**config.mk**
```make
export PLATFORM = asap7
export DESIGN_NAME = fetch_stage
export DESIGN_NICKNAME = d
export VERILOG_FILES = /design/src/rtl/fetch_stage_pkg.sv /design/src/rtl/if_id_reg.sv /design/src/rtl/fetch_stage.sv
export SDC_FILE = /design/constraint.sdc
export NUM_CORES = 1
export LEC_CHECK = 0
export BUFFER_PORTS_ARGS = -buffer_cell BUFx2_ASAP7_75t_R
export CAP_MARGIN = 20
export CORE_AREA = 1.5 1.5 19.4 12.5
export CORNER = BC
export DETAILED_ROUTE_END_ITERATION = 6
export DIE_AREA = 0 0 20.9 14
export PLACE_DENSITY = 0.78
export SKIP_CTS_REPAIR_TIMING = 1
export SLEW_MARGIN = 20
export SYNTH_ARGS = -nofsm -noshare
export SYNTH_HDL_FRONTEND = slang
export SYNTH_SLANG_ARGS = --single-unit
export TNS_END_PERCENT = 1
```
**constraint.sdc**
```tcl
# times in ps, capacitances in fF
create_clock -name clk -period 255 [get_ports clk]
set_input_delay 0 -clock clk [delete_from_list [all_inputs] [get_ports clk]]
set_output_delay 0 -clock clk [all_outputs]
set_load 5 [all_outputs]
```
**src/rtl/fetch_stage_pkg.sv**
```systemverilog
// Shared pipeline definitions for the fetch stage: state encoding, widths,
// bubble instruction and PC word-alignment helper.
package fetch_stage_pkg;

  localparam int unsigned INSTR_W = 32;
  localparam int unsigned ADDR_W  = 32;

  typedef enum logic [1:0] {
    S_RESET = 2'd0,
    S_RUN   = 2'd1,
    S_HOLD  = 2'd2
  } fetch_state_e;

  localparam logic [INSTR_W-1:0] NOP_INSTR       = 32'h0000_0000;
  localparam logic [ADDR_W-1:0]  WORD_ALIGN_MASK = 32'hFFFF_FFFC;

  // Force an address onto a word boundary.
  function automatic logic [ADDR_W-1:0] word_align(input logic [ADDR_W-1:0] addr);
    return addr & WORD_ALIGN_MASK;
  endfunction

endpackage

```
**src/rtl/if_id_reg.sv**
```systemverilog
// IF/ID pipeline register: captures a fetched instruction and its PC+4,
// or squashes to a bubble; holds when neither load nor squash is asserted.
module if_id_reg
  import fetch_stage_pkg::*;
#(
  parameter logic [INSTR_W-1:0] NOP_INSTR = fetch_stage_pkg::NOP_INSTR
) (
  input  logic               clk,
  input  logic               reset,
  input  logic               i_load,
  input  logic               i_squash,
  input  logic [INSTR_W-1:0] i_instr,
  input  logic [ADDR_W-1:0]  i_pc4,
  output logic [INSTR_W-1:0] o_instr,
  output logic [ADDR_W-1:0]  o_pc4,
  output logic               o_valid
);

  logic [INSTR_W-1:0] r_instr;
  logic [ADDR_W-1:0]  r_pc4;
  logic               r_valid;

  // Squash wins over load so a redirect can never leak a wrong-path word.
  always_ff @(posedge clk) begin
    if (reset) begin
      r_instr <= NOP_INSTR;
      r_pc4   <= '0;
      r_valid <= 1'b0;
    end else if (i_squash) begin
      r_instr <= NOP_INSTR;
      r_pc4   <= '0;
      r_valid <= 1'b0;
    end else if (i_load) begin
      r_instr <= i_instr;
      r_pc4   <= i_pc4;
      r_valid <= 1'b1;
    end
  end

  assign o_instr = r_instr;
  assign o_pc4   = r_pc4;
  assign o_valid = r_valid;

endmodule

```
**src/rtl/fetch_stage.sv**
```systemverilog
// Instruction fetch stage: PC register, run/hold/reset FSM, saturating fetch
// counter and the IF/ID pipeline register.
module fetch_stage
  import fetch_stage_pkg::*;
#(
  parameter logic [ADDR_W-1:0]  RESET_PC  = 32'h0000_0000,
  parameter logic [INSTR_W-1:0] NOP_INSTR = fetch_stage_pkg::NOP_INSTR
) (
  input  logic               clk,
  input  logic               reset,
  input  logic               stall,
  input  logic               flush,
  input  logic [ADDR_W-1:0]  branch_target,
  output logic [ADDR_W-1:0]  imem_addr,
  output logic               imem_enable,
  input  logic [INSTR_W-1:0] imem_data,
  output logic [INSTR_W-1:0] ID_instr,
  output logic [ADDR_W-1:0]  ID_pc4,
  output logic               ID_valid,
  output logic [31:0]        fetch_count
);

  localparam logic [31:0] COUNT_MAX = 32'hFFFF_FFFF;

  fetch_state_e      r_state;
  fetch_state_e      w_next_state;
  logic [ADDR_W-1:0] r_pc;
  logic [ADDR_W-1:0] w_pc_next;
  logic [ADDR_W-1:0] w_pc4;
  logic [31:0]       r_count;
  logic              w_load;
  logic              w_squash;
  logic              w_count_inc;

  // 32-bit add wraps naturally from 0xFFFF_FFFC to 0.
  assign w_pc4 = ADDR_W'(r_pc + 32'd4);

  // Next-state and datapath control; flush outranks stall.
  always_comb begin
    w_next_state = r_state;
    w_pc_next    = r_pc;
    w_load       = 1'b0;
    w_squash     = 1'b0;
    w_count_inc  = 1'b0;
    case (r_state)
      S_RESET: begin
        w_next_state = S_RUN;
      end
      S_RUN, S_HOLD: begin
        if (flush) begin
          w_pc_next    = word_align(branch_target);
          w_squash     = 1'b1;
          w_next_state = S_RUN;
        end else if (stall) begin
          w_next_state = S_HOLD;
        end else begin
          w_pc_next    = w_pc4;
          w_load       = 1'b1;
          w_count_inc  = 1'b1;
          w_next_state = S_RUN;
        end
      end
      default: begin
        w_next_state = S_RESET;
      end
    endcase
  end

  always_ff @(posedge clk) begin
    if (reset) begin
      r_state <= S_RESET;
      r_pc    <= word_align(RESET_PC);
      r_count <= '0;
    end else begin
      r_state <= w_next_state;
      r_pc    <= w_pc_next;
      if (w_count_inc && (r_count != COUNT_MAX)) begin
        r_count <= r_count + 32'd1;
      end
    end
  end

  if_id_reg #(
    .NOP_INSTR (NOP_INSTR)
  ) u_if_id_reg (
    .clk      (clk),
    .reset    (reset),
    .i_load   (w_load),
    .i_squash (w_squash),
    .i_instr  (imem_data),
    .i_pc4    (w_pc4),
    .o_instr  (ID_instr),
    .o_pc4    (ID_pc4),
    .o_valid  (ID_valid)
  );

  // Memory is only enabled once out of reset; address tracks PC alone.
  assign imem_addr   = r_pc;
  assign imem_enable = (r_state != S_RESET) && !reset;
  assign fetch_count = r_count;

endmodule

```
==> impl_metrics.prom, run 1 <==
# TYPE chip_impl_metric gauge
chip_impl_metric{name="finalSetupViolations",unit=""} 0
chip_impl_info{name="timing.rr.start",value="imem_addr[5]$_SDFFE_PP0P_"} 1
chip_impl_metric{name="period_minus_slack",unit="ps"} 248.3
chip_impl_metric{name="die_area",unit="µm²"} 292.6
chip_impl_metric{name="synth.cell_area",unit="µm²"} 93.14
chip_impl_metric{name="grt.total_usage",unit=""} 0.1006
chip_impl_metric{name="tritoncts_num_sinks",unit=""} 127
chip_impl_metric{name="ctsLongestPathBuffers",unit=""} 2
chip_impl_metric{name="switching_power_as_a_share_of_total_power",unit=""} 0.2526
chip_impl_metric{name="rrSetupSlack",unit="ps"} 7
chip_impl_metric{name="cts_clock_pin_slew_for_the_worst_setup_and_hold_paths",unit="ps"} 14
chip_impl_metric{name="global_route.overflow_total",unit=""} 0
chip_impl_metric{name="port_buffers",unit=""} 191
chip_impl_metric{name="nNetsFinal",unit=""} 1233
chip_impl_metric{name="yosys_warnings",unit=""} 1
chip_impl_metric{name="vias_per_cell",unit=""} 7.028
chip_impl_metric{name="initial_core_util",unit=""} 0.4825
chip_impl_metric{name="fmaxAchievable",unit="MHz"} 4027
chip_impl_info{name="grt_setup_unrepaired",value="no"} 1
chip_impl_metric{name="ctsHtreeMaxLevel",unit=""} 4
chip_impl_metric{name="worst_slew_pin_slew",unit="ps"} 109.9
chip_impl_metric{name="groute.layer.m3.usage",unit=""} 0.1591
chip_impl_metric{name="p_leak",unit="nW"} 88.40
chip_impl_metric{name="crit_path_buffers_inverters",unit=""} 1
chip_impl_metric{name="comb_power_frac",unit=""} 0.181
chip_impl_info{name="worst_setup_path_start_kind",value="flip-flop"} 1
chip_impl_info{name="clock_tree_from_tritoncts",value="built"} 1
chip_impl_metric{name="cp.required",unit="ps"} 314
chip_impl_metric{name="final_max_slew_viol_count",unit=""} 0
chip_impl_metric{name="min_period_over_period",unit=""} 0.9738
chip_impl_metric{name="hold_viol_final",unit=""} 18
chip_impl_metric{name="tritoncts.num_buffers",unit=""} 17
chip_impl_info{name="hp-class",value="primary input to flip-flop"} 1
chip_impl_metric{name="p_int",unit="mW"} 1.724
chip_impl_metric{name="synthToLayoutAreaGrowth",unit="%"} 40.48
chip_impl_metric{name="net_switching_power",unit="µW"} 582.6
chip_impl_metric{name="pwr_density_cell",unit="mW/mm²"} 17630
chip_impl_metric{name="postSynthRegisterBits",unit=""} 127
chip_impl_metric{name="path_max_fanout",unit=""} 5
chip_impl_metric{name="vias",unit=""} 8841
chip_impl_metric{name="worst_case_headroom_to_the_max_slew_limit",unit=""} 0.6567
chip_impl_metric{name="postRouteAntennaNets",unit=""} 0
chip_impl_metric{name="antenna_cells_inserted",unit=""} 0
chip_impl_metric{name="rr_worst_depth",unit=""} 7
chip_impl_metric{name="fin_setup_tns",unit="ps"} 0
chip_impl_info{name="worst_setup_path_end_kind",value="flip-flop"} 1
chip_impl_metric{name="clk_latency",unit="ps"} 62
chip_impl_metric{name="m2_track_demand_over_resource",unit=""} 0.2564
chip_impl_metric{name="cp_data_arrival_time",unit="ps"} 307
chip_impl_metric{name="dieHeight",unit="µm"} 14
chip_impl_info{name="result_of_the_run",value="complete, but fails checks"} 1
chip_impl_info{name="critical_path.cell_chain",value="OR5x1 > OR4x2 > OR5x2 > AND2x4 > AO221x1 > BUFx2 > OA211x2"} 1
chip_impl_info{name="critPathLaunch",value="imem_addr[5]$_SDFFE_PP0P_"} 1
chip_impl_metric{name="grt_pass1_vias",unit=""} 6889
chip_impl_metric{name="core_area",unit="µm²"} 193.0
chip_impl_metric{name="globalRoutem4Util",unit=""} 0.04991
chip_impl_metric{name="cap_viol_max_count",unit=""} 0
chip_impl_metric{name="ffs_w_async_s_r_synth",unit=""} 0
chip_impl_metric{name="core.rowCount",unit=""} 40
chip_impl_metric{name="critical_path.max_stage_delay",unit="ps"} 49
chip_impl_metric{name="drt_iter0_markers",unit=""} 250
chip_impl_metric{name="syn_avg_cell_area",unit="µm²"} 0.1224
chip_impl_info{name="timing.critical_path.max_delay_family",value="simple AND/OR/NAND/NOR gates"} 1
chip_impl_metric{name="path_depth",unit=""} 7
chip_impl_info{name="failed_checks",value="negative hold slack"} 1
chip_impl_metric{name="synth.lib_cells_used.distinct",unit=""} 38
chip_impl_metric{name="power_frac_seq",unit=""} 0.356
chip_impl_info{name="busiest_layer",value="M2"} 1
chip_impl_info{name="timing.setup.critical_path_class",value="flip-flop to flip-flop"} 1
chip_impl_info{name="yosys_most_used_dff",value="DFFHQNx1"} 1
chip_impl_info{name="ctsRootBufferMaster",value="BUFx4"} 1
chip_impl_metric{name="ys_seq_area_frac",unit=""} 0.3976
chip_impl_metric{name="routed_wl",unit="µm"} 2743
chip_impl_metric{name="drcViolationCount",unit=""} 0
chip_impl_metric{name="hpwl",unit="µm"} 1898
chip_impl_metric{name="vdd_drop_max",unit="µV"} 6873
chip_impl_info{name="cp-endpoint",value="imem_addr[29]$_SDFFE_PP0P_"} 1
chip_impl_metric{name="finalClockSkew",unit="ps"} 3.496
chip_impl_metric{name="pin_count_of_the_biggest_net_entering_global_routing",unit=""} 49
chip_impl_info{name="crit_slowest_cell",value="OR5x2"} 1
chip_impl_metric{name="grt_first_pass_wirelength",unit="µm"} 3721
chip_impl_metric{name="dr.pass1.iters",unit=""} 4
chip_impl_info{name="regToRegEndpoint",value="imem_addr[29]$_SDFFE_PP0P_"} 1
chip_impl_metric{name="die_w",unit="µm"} 20.90
chip_impl_metric{name="routedWlPerCell",unit="µm"} 2.180
chip_impl_metric{name="fin_hold_ws",unit="ps"} -6.609
chip_impl_metric{name="routability_cong",unit=""} 0.5736
chip_impl_metric{name="clockPowerShare",unit=""} 0.463
chip_impl_metric{name="top_level_ports",unit=""} 198
chip_impl_metric{name="post_route_cells_drive_above_1_share",unit=""} 0.5450
chip_impl_metric{name="syn_inst",unit=""} 761
[cells by family after synthesis]
group,count (synthesis),synth area share
AO/OA/AOI/OAI,248,0.2846
other,1,0.0004696
AND/OR/NAND/NOR,179,0.1803
flip-flops,127,0.3976
adder cells (fa/ha/maj),1,0.001409
XOR/XNOR,16,0.02771
buffers and inverters,189,0.1079
[power by group through the flow]
stage / combinational, mW / clock (mW) / sequential [mW]
2_1_floorplan: 0.252 / 0 / 0.842
3_3_place_gp: 0.338 / 0 / 0.841
3_5_place_dp: 0.340 / 0 / 0.842
4_1_cts: 0.341 / 1.07 / 0.820
5_1_grt: 0.432 / 1.10 / 0.821
6_report: 0.418 / 1.07 / 0.820
[cell type report]
class / instances / area [µm²]
fillers: 931 / 62.20
multi-input cells: 444 / 46.01
flip-flops and latches: 127 / 37.03
repair buffers: 437 / 32.62
clock buffers: 27 / 6.313
inverters: 134 / 5.861
well taps: 80 / 2.333
clock inverters: 5 / 0.4957
tie cells: 4 / 0.1750
[worst register-to-register path, delay by kind of cell (launching register included)]
family,cells,stage delay (ps)
simple gates,4,145
flops,1,44
compound gates,2,44
buf+inv,1,13
[metal layers]
metal,part of all wire,wire length [µm]
M7,0,0
M4,0.15,398
M6,0,0
M5,0.047,129
M3,0.43,1169
M2,0.38,1046
[stage by stage]
stage / utilization / instances / instance area (µm²) / power, mW / setup WS [ps]
2_1_floorplan: - / 764 / 93.27 / 1.094 / 0.05113
3_3_place_gp: 0.5632 / 1016 / 108.7 / 1.180 / 18.02
3_5_place_dp: 0.5632 / 1016 / 108.7 / 1.182 / 15.05
4_1_cts: 0.5985 / 1048 / 115.5 / 2.228 / 17.89
5_1_grt: 0.6778 / 1258 / 130.8 / 2.349 / 3.530
6_report: 0.6778 / 1258 / 130.8 / 2.306 / 6.675
[worst min path at each step]
stage,to,cells past startpoint,from,slack [ps]
2_1_floorplan,r_state[1]$_SDFF_PP0_,1,stall,0.1
4_1_cts,r_state[1]$_SDFF_PP0_,2,stall,-49
6_report,u_if_id_reg.o_instr[1]$_SDFFE_PP0P_,5,imem_data[1],-7
5_1_grt,u_if_id_reg.o_instr[21]$_SDFFE_PP0P_,5,imem_data[21],-7
3_5_place_dp,r_state[1]$_SDFF_PP0_,2,stall,16
3_3_place_gp,r_state[1]$_SDFF_PP0_,2,stall,16
[cells in the mapped netlist, types with 3 or more instances]
library cell  number  share of area
AND2x2            28          0.026
AND3x1            32          0.030
AND4x1             4         0.0044
AO21x1            90          0.085
AO221x1            6         0.0094
AOI211x1           5         0.0094
AOI21x1           15          0.019
BUFx2             49          0.038
BUFx3              4         0.0038
DFFHQNx1         127           0.40
INVx1            134          0.063
NAND2x1           18          0.017
NOR2x1            15          0.014
NOR3x1             3         0.0052
OA211x2           73          0.091
OA21x2            34          0.037
OAI21x1           21          0.026
OR2x2             12          0.011
OR3x1             33          0.031
OR4x1             15          0.016
OR5x1              8          0.010
XNOR2x2           13          0.022
[flip-flops by register name, indices dropped and copies added (netlist names)]
name                 count
u_if_id_reg.o_instr     32
fetch_count             32
u_if_id_reg.o_valid      1
r_state                  2
imem_addr               30
u_if_id_reg.o_pc4       30
[cell usage in the layout, fill, tap and decap left out, types with 16 or more instances in the layout]
master,count
AO21x1,90
DFFHQNx1,127
BUFx10,16
OA21x2,34
INVx1,134
AND2x2,28
OA211x2,73
BUFx2,401
OAI21x1,21
NAND2x1,18
BUFx3,32
OR3x1,33
AND3x1,32
(Power assumes the default switching activity.)
==> inputs of run 2 (changes only) <==
--- a/config.mk
+++ b/config.mk
@@ -7,10 +7,10 @@
 export LEC_CHECK = 0
 export BUFFER_PORTS_ARGS = -buffer_cell BUFx2_ASAP7_75t_R
 export CAP_MARGIN = 20
-export CORE_AREA = 1.5 1.5 19.4 12.5
+export CORE_AREA = 1.5 1.5 17.6 13.8
 export CORNER = BC
 export DETAILED_ROUTE_END_ITERATION = 6
-export DIE_AREA = 0 0 20.9 14
+export DIE_AREA = 0 0 19.1 15.3
 export PLACE_DENSITY = 0.78
 export SKIP_CTS_REPAIR_TIMING = 1
 export SLEW_MARGIN = 20
==> impl_metrics.prom, run 2 (synthesis gave the netlist of run 1 again) <==
# TYPE chip_impl_metric gauge
chip_impl_info{name="result_of_the_run",value="complete, but fails checks"} 1
chip_impl_info{name="failed_checks",value="negative hold slack"} 1
chip_impl_metric{name="finalSetupViolations",unit=""} 0
chip_impl_metric{name="period_minus_slack",unit="ps"} 247.3
chip_impl_metric{name="vias_per_cell",unit=""} 6.996
chip_impl_metric{name="switching_power_as_a_share_of_total_power",unit=""} 0.2667
chip_impl_info{name="timing.rr.start",value="r_state[0]$_SDFF_PP0_"} 1
chip_impl_metric{name="post_route_cells_drive_above_1_share",unit=""} 0.5454
chip_impl_metric{name="tritoncts_num_sinks",unit=""} 127
chip_impl_metric{name="grt_pass1_vias",unit=""} 6824
chip_impl_metric{name="fin_hold_ws",unit="ps"} -4.833
chip_impl_metric{name="final_max_slew_viol_count",unit=""} 0
chip_impl_metric{name="drt_iter0_markers",unit=""} 218
chip_impl_metric{name="port_buffers",unit=""} 191
chip_impl_metric{name="core.rowCount",unit=""} 45
chip_impl_metric{name="hold_viol_final",unit=""} 16
chip_impl_metric{name="rr_worst_depth",unit=""} 10
chip_impl_metric{name="nNetsFinal",unit=""} 1234
chip_impl_metric{name="finalClockSkew",unit="ps"} 4.005
chip_impl_metric{name="drcViolationCount",unit=""} 0
chip_impl_metric{name="min_period_over_period",unit=""} 0.9697
chip_impl_metric{name="m3_layer_wire_length_in_the_routed_design",unit="µm"} 1262
chip_impl_metric{name="p_int",unit="mW"} 1.609
chip_impl_metric{name="core_area",unit="µm²"} 194.9
chip_impl_metric{name="top_level_ports",unit=""} 198
chip_impl_metric{name="net_switching_power",unit="µW"} 585.3
chip_impl_metric{name="initial_core_util",unit=""} 0.4780
chip_impl_metric{name="vdd_drop_max",unit="µV"} 10840
chip_impl_metric{name="worst_case_headroom_to_the_max_slew_limit",unit=""} 0.6964
chip_impl_info{name="timing.setup.critical_path_class",value="flip-flop to flip-flop"} 1
chip_impl_metric{name="pwr_density_cell",unit="mW/mm²"} 16820
chip_impl_info{name="layout_common_cells",value="BUFx2 (403), INVx1 (134), DFFHQNx1 (127)"} 1
chip_impl_info{name="worst_setup_path_end_kind",value="flip-flop"} 1
chip_impl_metric{name="power_frac_seq",unit=""} 0.374
chip_impl_metric{name="rrSetupSlack",unit="ps"} 8
chip_impl_metric{name="die_area",unit="µm²"} 292.2
chip_impl_info{name="grt_setup_unrepaired",value="no"} 1
chip_impl_metric{name="synthToLayoutAreaGrowth",unit="%"} 40.06
chip_impl_metric{name="hpwl",unit="µm"} 1830
chip_impl_metric{name="fin_setup_tns",unit="ps"} 0
chip_impl_metric{name="footprint_of_the_multi_input_gates",unit="µm²"} 46.01
chip_impl_metric{name="fill_cell_count",unit=""} 933
chip_impl_metric{name="die_w",unit="µm"} 19.10
chip_impl_metric{name="p_leak",unit="nW"} 87.41
chip_impl_metric{name="tritoncts.num_buffers",unit=""} 17
chip_impl_metric{name="clockPowerShare",unit=""} 0.434
chip_impl_metric{name="antenna_cells_inserted",unit=""} 0
chip_impl_metric{name="grt.total_usage",unit=""} 0.09827
chip_impl_metric{name="finalWorstSetupSlack",unit="ps"} 7.715
chip_impl_metric{name="worst_hold_path_depth",unit=""} 5
chip_impl_metric{name="routed_wl",unit="µm"} 2783
chip_impl_info{name="min_delay_worst_endpoint",value="u_if_id_reg.o_instr[18]$_SDFFE_PP0P_"} 1
chip_impl_info{name="hold_path_start",value="imem_data[18]"} 1
chip_impl_metric{name="routedWlPerCell",unit="µm"} 2.193
chip_impl_metric{name="dr.pass1.iters",unit=""} 4
chip_impl_metric{name="comb_power_frac",unit=""} 0.192
chip_impl_metric{name="routability_cong",unit=""} 0.5768
chip_impl_info{name="top_layer_used",value="M5"} 1
chip_impl_metric{name="regArea",unit="µm²"} 37.03
chip_impl_metric{name="worst_slew_pin_slew",unit="ps"} 97.15
chip_impl_metric{name="m4_wirelength",unit="µm"} 359
chip_impl_info{name="regToRegEndpoint",value="imem_addr[16]$_SDFFE_PP0P_"} 1
chip_impl_metric{name="cts_clock_pin_slew_for_the_worst_setup_and_hold_paths",unit="ps"} 12
chip_impl_metric{name="clk_latency",unit="ps"} 62
chip_impl_metric{name="ctsLongestPathBuffers",unit=""} 2
chip_impl_info{name="ctsRootBufferMaster",value="BUFx4"} 1
chip_impl_info{name="hp-class",value="primary input to flip-flop"} 1
chip_impl_info{name="layout_commonest_cell",value="BUFx2"} 1
chip_impl_metric{name="global_route.overflow_total",unit=""} 0
chip_impl_metric{name="ctsHtreeMaxLevel",unit=""} 4
chip_impl_metric{name="pin_count_of_the_biggest_net_entering_global_routing",unit=""} 59
chip_impl_metric{name="cap_viol_max_count",unit=""} 0
chip_impl_info{name="worst_setup_path_start_kind",value="flip-flop"} 1
chip_impl_info{name="clock_tree_from_tritoncts",value="built"} 1
chip_impl_metric{name="postRouteAntennaNets",unit=""} 0
chip_impl_metric{name="cp_data_arrival_time",unit="ps"} 305
chip_impl_metric{name="grt_first_pass_wirelength",unit="µm"} 3637
chip_impl_metric{name="vias",unit=""} 8878
chip_impl_metric{name="cp.required",unit="ps"} 312
chip_impl_metric{name="detailedPlace.worstSlack",unit="ps"} 9.339
chip_impl_metric{name="path_max_fanout",unit=""} 34
chip_impl_metric{name="wire_length_on_m2",unit="µm"} 1043
chip_impl_metric{name="dieHeight",unit="µm"} 15.30
chip_impl_metric{name="fmaxAchievable",unit="MHz"} 4044
[run 2: per-layer routing]
layer	GRT usage	up-vias
M2	0.2453	4644
M6	0	0
M1	-	3400
M3	0.1599	703
M5	0.03799	0
M7	0	-
M4	0.04180	131
[run 2: power groups by stage]
stage          combinational (mW)  sequential, mW  clock, mW
2_1_floorplan               0.252           0.842          0
3_3_place_gp                0.339           0.841          0
3_5_place_dp                0.340           0.841          0
4_1_cts                     0.341           0.819      0.952
5_1_grt                     0.435           0.821      0.979
6_report                    0.421           0.820      0.953
[run 2: final cells by class]
| cell class | instances | area share |
|---|---|---|
| Inverter | 134 | 0.04493 |
| Clock inverter | 8 | 0.005477 |
| Timing Repair Buffer | 438 | 0.2509 |
| Multi-Input combinational cell | 444 | 0.3527 |
| Clock buffer | 24 | 0.04057 |
| Sequential cell | 127 | 0.2839 |
| Tap cell | 90 | 0.02012 |
| Tie cell | 4 | 0.001341 |
[run 2: worst max path at each step]
stage,slack (ps),startpoint,cells after the start,end
2_1_floorplan,0.05,fetch_count[0]$_SDFFE_PP0P_,6,fetch_count[14]$_SDFFE_PP0P_
3_3_place_gp,14,imem_addr[6]$_SDFFE_PP0P_,6,imem_addr[29]$_SDFFE_PP0P_
3_5_place_dp,9,imem_addr[6]$_SDFFE_PP0P_,6,imem_addr[29]$_SDFFE_PP0P_
4_1_cts,15,imem_addr[6]$_SDFFE_PP0P_,6,imem_addr[29]$_SDFFE_PP0P_
5_1_grt,8,r_state[0]$_SDFF_PP0_,10,imem_addr[16]$_SDFFE_PP0P_
6_report,8,r_state[0]$_SDFF_PP0_,10,imem_addr[16]$_SDFFE_PP0P_
[run 2: per-stage QoR]
step,utilization,cell area (µm²),instances,power [mW]
2_1_floorplan,-,93.27,764,1.094
3_3_place_gp,0.5593,109.0,1025,1.180
3_5_place_dp,0.5593,109.0,1025,1.182
4_1_cts,0.5901,115.0,1057,2.113
5_1_grt,0.6694,130.4,1269,2.235
6_report,0.6694,130.4,1269,2.195
[run 2: critical path: stages (launching register included)]
cell and delay, ps:
DFFHQNx1 47, XOR2x2 34, BUFx6f 22, NAND2x1 13, BUFx6f 21, AO21x1 24
BUFx2 15, AOI21x1 9, BUFx2 15, AOI211x1 7, BUFx2 19
==> inputs of run 3 (changes only) <==
--- a/config.mk
+++ b/config.mk
@@ -12,6 +12,7 @@
 export DETAILED_ROUTE_END_ITERATION = 6
 export DIE_AREA = 0 0 19.1 15.3
 export PLACE_DENSITY = 0.78
+export RECOVER_POWER = 50
 export SKIP_CTS_REPAIR_TIMING = 1
 export SLEW_MARGIN = 20
 export SYNTH_ARGS = -nofsm -noshare
==> constraint.sdc (replaced) <==
# times in ps, capacitances in fF
create_clock -name clk -period 255 [get_ports clk]
set_input_delay 0 -clock clk [delete_from_list [all_inputs] [get_ports clk]]
set_output_delay 0 -clock clk [all_outputs]
set_load 1 [all_outputs]
==> impl_metrics.prom, run 3 (synthesis gave the netlist of run 1 again) <==
# TYPE chip_impl_metric gauge
chip_impl_info{name="result_of_the_run",value="complete, but fails checks"} 1
chip_impl_info{name="failed_checks",value="negative hold slack"} 1
chip_impl_metric{name="top_level_ports",unit=""} 198
chip_impl_metric{name="period_minus_slack",unit="ps"} 247.6
chip_impl_metric{name="drcViolationCount",unit=""} 0
chip_impl_metric{name="pin_count_of_the_biggest_net_entering_global_routing",unit=""} 59
chip_impl_metric{name="routed_wl",unit="µm"} 2784
chip_impl_info{name="worst_setup_path_start_kind",value="flip-flop"} 1
chip_impl_metric{name="grt_pass1_vias",unit=""} 6824
chip_impl_metric{name="globalRoutem4Util",unit=""} 0.04180
chip_impl_metric{name="die_w",unit="µm"} 19.10
chip_impl_metric{name="tritoncts.num_buffers",unit=""} 17
chip_impl_metric{name="nNetsFinal",unit=""} 1234
chip_impl_metric{name="grt_first_pass_wirelength",unit="µm"} 3637
chip_impl_metric{name="layout.cells.non_filler",unit=""} 1269
chip_impl_metric{name="worst_case_headroom_to_the_max_slew_limit",unit=""} 0.6965
chip_impl_metric{name="cp_data_arrival_time",unit="ps"} 305
chip_impl_metric{name="tritoncts_num_sinks",unit=""} 127
chip_impl_metric{name="path_max_fanout",unit=""} 34
chip_impl_metric{name="detailedPlace.worstSlack",unit="ps"} 9.339
chip_impl_metric{name="clockPowerShare",unit=""} 0.444
chip_impl_metric{name="synthToLayoutAreaGrowth",unit="%"} 39.87
chip_impl_metric{name="switching_power_as_a_share_of_total_power",unit=""} 0.2513
chip_impl_metric{name="dieHeight",unit="µm"} 15.30
chip_impl_info{name="ctsRootBufferMaster",value="BUFx4"} 1
chip_impl_metric{name="worst_hold_path_depth",unit=""} 5
chip_impl_metric{name="min_period_over_period",unit=""} 0.9709
chip_impl_metric{name="fmaxAchievable",unit="MHz"} 4039
chip_impl_metric{name="routedWlPerCell",unit="µm"} 2.194
chip_impl_metric{name="vias",unit=""} 8846
chip_impl_metric{name="post_route_cells_drive_above_1_share",unit=""} 0.5454
chip_impl_metric{name="routability_cong",unit=""} 0.5768
chip_impl_metric{name="finalClockSkew",unit="ps"} 4.103
chip_impl_info{name="clock_tree_from_tritoncts",value="built"} 1
chip_impl_metric{name="postRouteAntennaNets",unit=""} 0
chip_impl_metric{name="ctsLongestPathBuffers",unit=""} 2
chip_impl_metric{name="fin_setup_tns",unit="ps"} 0
chip_impl_metric{name="groute.layer.m3.usage",unit=""} 0.1599
chip_impl_metric{name="initial_core_util",unit=""} 0.4780
chip_impl_metric{name="p_leak",unit="nW"} 86.89
chip_impl_metric{name="numPlacedInstances",unit=""} 1025
chip_impl_metric{name="grt.total_usage",unit=""} 0.09827
chip_impl_info{name="busiest_layer",value="M2"} 1
chip_impl_metric{name="net_switching_power",unit="µW"} 539.2
chip_impl_metric{name="drt_iter0_markers",unit=""} 217
chip_impl_metric{name="dr.pass1.iters",unit=""} 4
chip_impl_metric{name="final_max_slew_viol_count",unit=""} 0
chip_impl_metric{name="cts_clock_pin_slew_for_the_worst_setup_and_hold_paths",unit="ps"} 12
chip_impl_metric{name="hold_viol_final",unit=""} 16
chip_impl_metric{name="port_buffers",unit=""} 191
chip_impl_info{name="worst_setup_path_end_kind",value="flip-flop"} 1
chip_impl_info{name="grt_setup_unrepaired",value="no"} 1
chip_impl_metric{name="total_power",unit="mW"} 2.146
chip_impl_metric{name="pwr_density_cell",unit="mW/mm²"} 16470
chip_impl_info{name="hp-class",value="primary input to flip-flop"} 1
chip_impl_metric{name="clk_latency",unit="ps"} 62
chip_impl_info{name="layout_commonest_cell",value="BUFx2"} 1
chip_impl_metric{name="hpwl",unit="µm"} 1830
chip_impl_info{name="timing.setup.critical_path_class",value="flip-flop to flip-flop"} 1
chip_impl_metric{name="ctsHtreeMaxLevel",unit=""} 4
chip_impl_metric{name="m2_track_demand_over_resource",unit=""} 0.2453
chip_impl_metric{name="comb_power_frac",unit=""} 0.174
chip_impl_metric{name="power_frac_seq",unit=""} 0.382
chip_impl_metric{name="rr_worst_depth",unit=""} 10
chip_impl_metric{name="cap_viol_max_count",unit=""} 0
chip_impl_metric{name="worst_slew_pin_slew",unit="ps"} 97.11
chip_impl_metric{name="die_area",unit="µm²"} 292.2
chip_impl_metric{name="fin_hold_ws",unit="ps"} -4.908
chip_impl_metric{name="core_area",unit="µm²"} 194.9
chip_impl_metric{name="finalWorstSetupSlack",unit="ps"} 7.432
chip_impl_metric{name="finalSetupViolations",unit=""} 0
chip_impl_metric{name="vias_per_cell",unit=""} 6.971
chip_impl_metric{name="global_route.overflow_total",unit=""} 0
chip_impl_metric{name="vdd_drop_max",unit="µV"} 10770
chip_impl_metric{name="core.rowCount",unit=""} 45
chip_impl_metric{name="antenna_cells_inserted",unit=""} 0
chip_impl_info{name="layout_common_cells",value="BUFx2 (415), INVx1 (134), DFFHQNx1 (127)"} 1
chip_impl_metric{name="cp.required",unit="ps"} 312
chip_impl_metric{name="postLayoutCellArea",unit="µm²"} 130.3
chip_impl_metric{name="p_int",unit="mW"} 1.606
chip_impl_metric{name="place_area",unit="µm²"} 109.0
[run 3: changes by cell type in the layout (fill, tap and decap cells not counted)]
| cell | change |
|---|---|
| BUFx2 | +12 |
| BUFx3 | -12 |
[run 3: worst paths after layout]
kind,startpoint,to,slack [ps]
worst max-delay path,r_state[0]$_SDFF_PP0_,imem_addr[16]$_SDFFE_PP0P_,7
worst min-delay path,imem_data[18],u_if_id_reg.o_instr[18]$_SDFFE_PP0P_,-5
worst max register to register,r_state[0]$_SDFF_PP0_,imem_addr[16]$_SDFFE_PP0P_,7
worst min register to register,fetch_count[31]$_SDFFE_PP0P_,fetch_count[31]$_SDFFE_PP0P_,39
[run 3: critical path, cell delays in order, from the launching register on]
cell	delay, ps
DFFHQNx1	47
XOR2x2	34
BUFx6f	21
NAND2x1	14
BUFx6f	21
AO21x1	23
BUFx2	15
AOI21x1	9
BUFx2	15
AOI211x1	7
BUFx2	18
[run 3: per-stage QoR]
step                        util  hold slack (ps)
after floorplan                -           0.1289
after global placement    0.5593            15.46
after detailed placement  0.5593            15.40
after CTS                 0.5901           -49.72
after global routing      0.6685           -7.811
final                     0.6685           -4.908
[run 3: power by group through the flow]
stage	Clock [mW]	Sequential, mW	Combinational [mW]
6_report	0.953	0.820	0.373
5_1_grt	0.979	0.820	0.386
4_1_cts	0.952	0.819	0.294
3_5_place_dp	0	0.841	0.293
3_3_place_gp	0	0.841	0.292
2_1_floorplan	0	0.842	0.206
[run 3: area by class of cell]
type | instances | area, µm²
timing repair buffer | 438 | 32.56
clock inverter | 8 | 0.7144
multi-input combinational | 444 | 46.01
inverter | 134 | 5.861
fill | 937 | 64.59
clock buffer | 24 | 5.293
tap | 90 | 2.624
tie | 4 | 0.1750
sequential | 127 | 37.03
[run 3: layer usage]
metal | wire (µm) | part of all wire | vias up
M1 | - | - | 3400
M2 | 1042 | 0.37 | 4619
M3 | 1261 | 0.45 | 703
M4 | 366 | 0.13 | 124
M5 | 114 | 0.041 | 0
M6 | 0 | 0 | 0
M7 | 0 | 0 | -
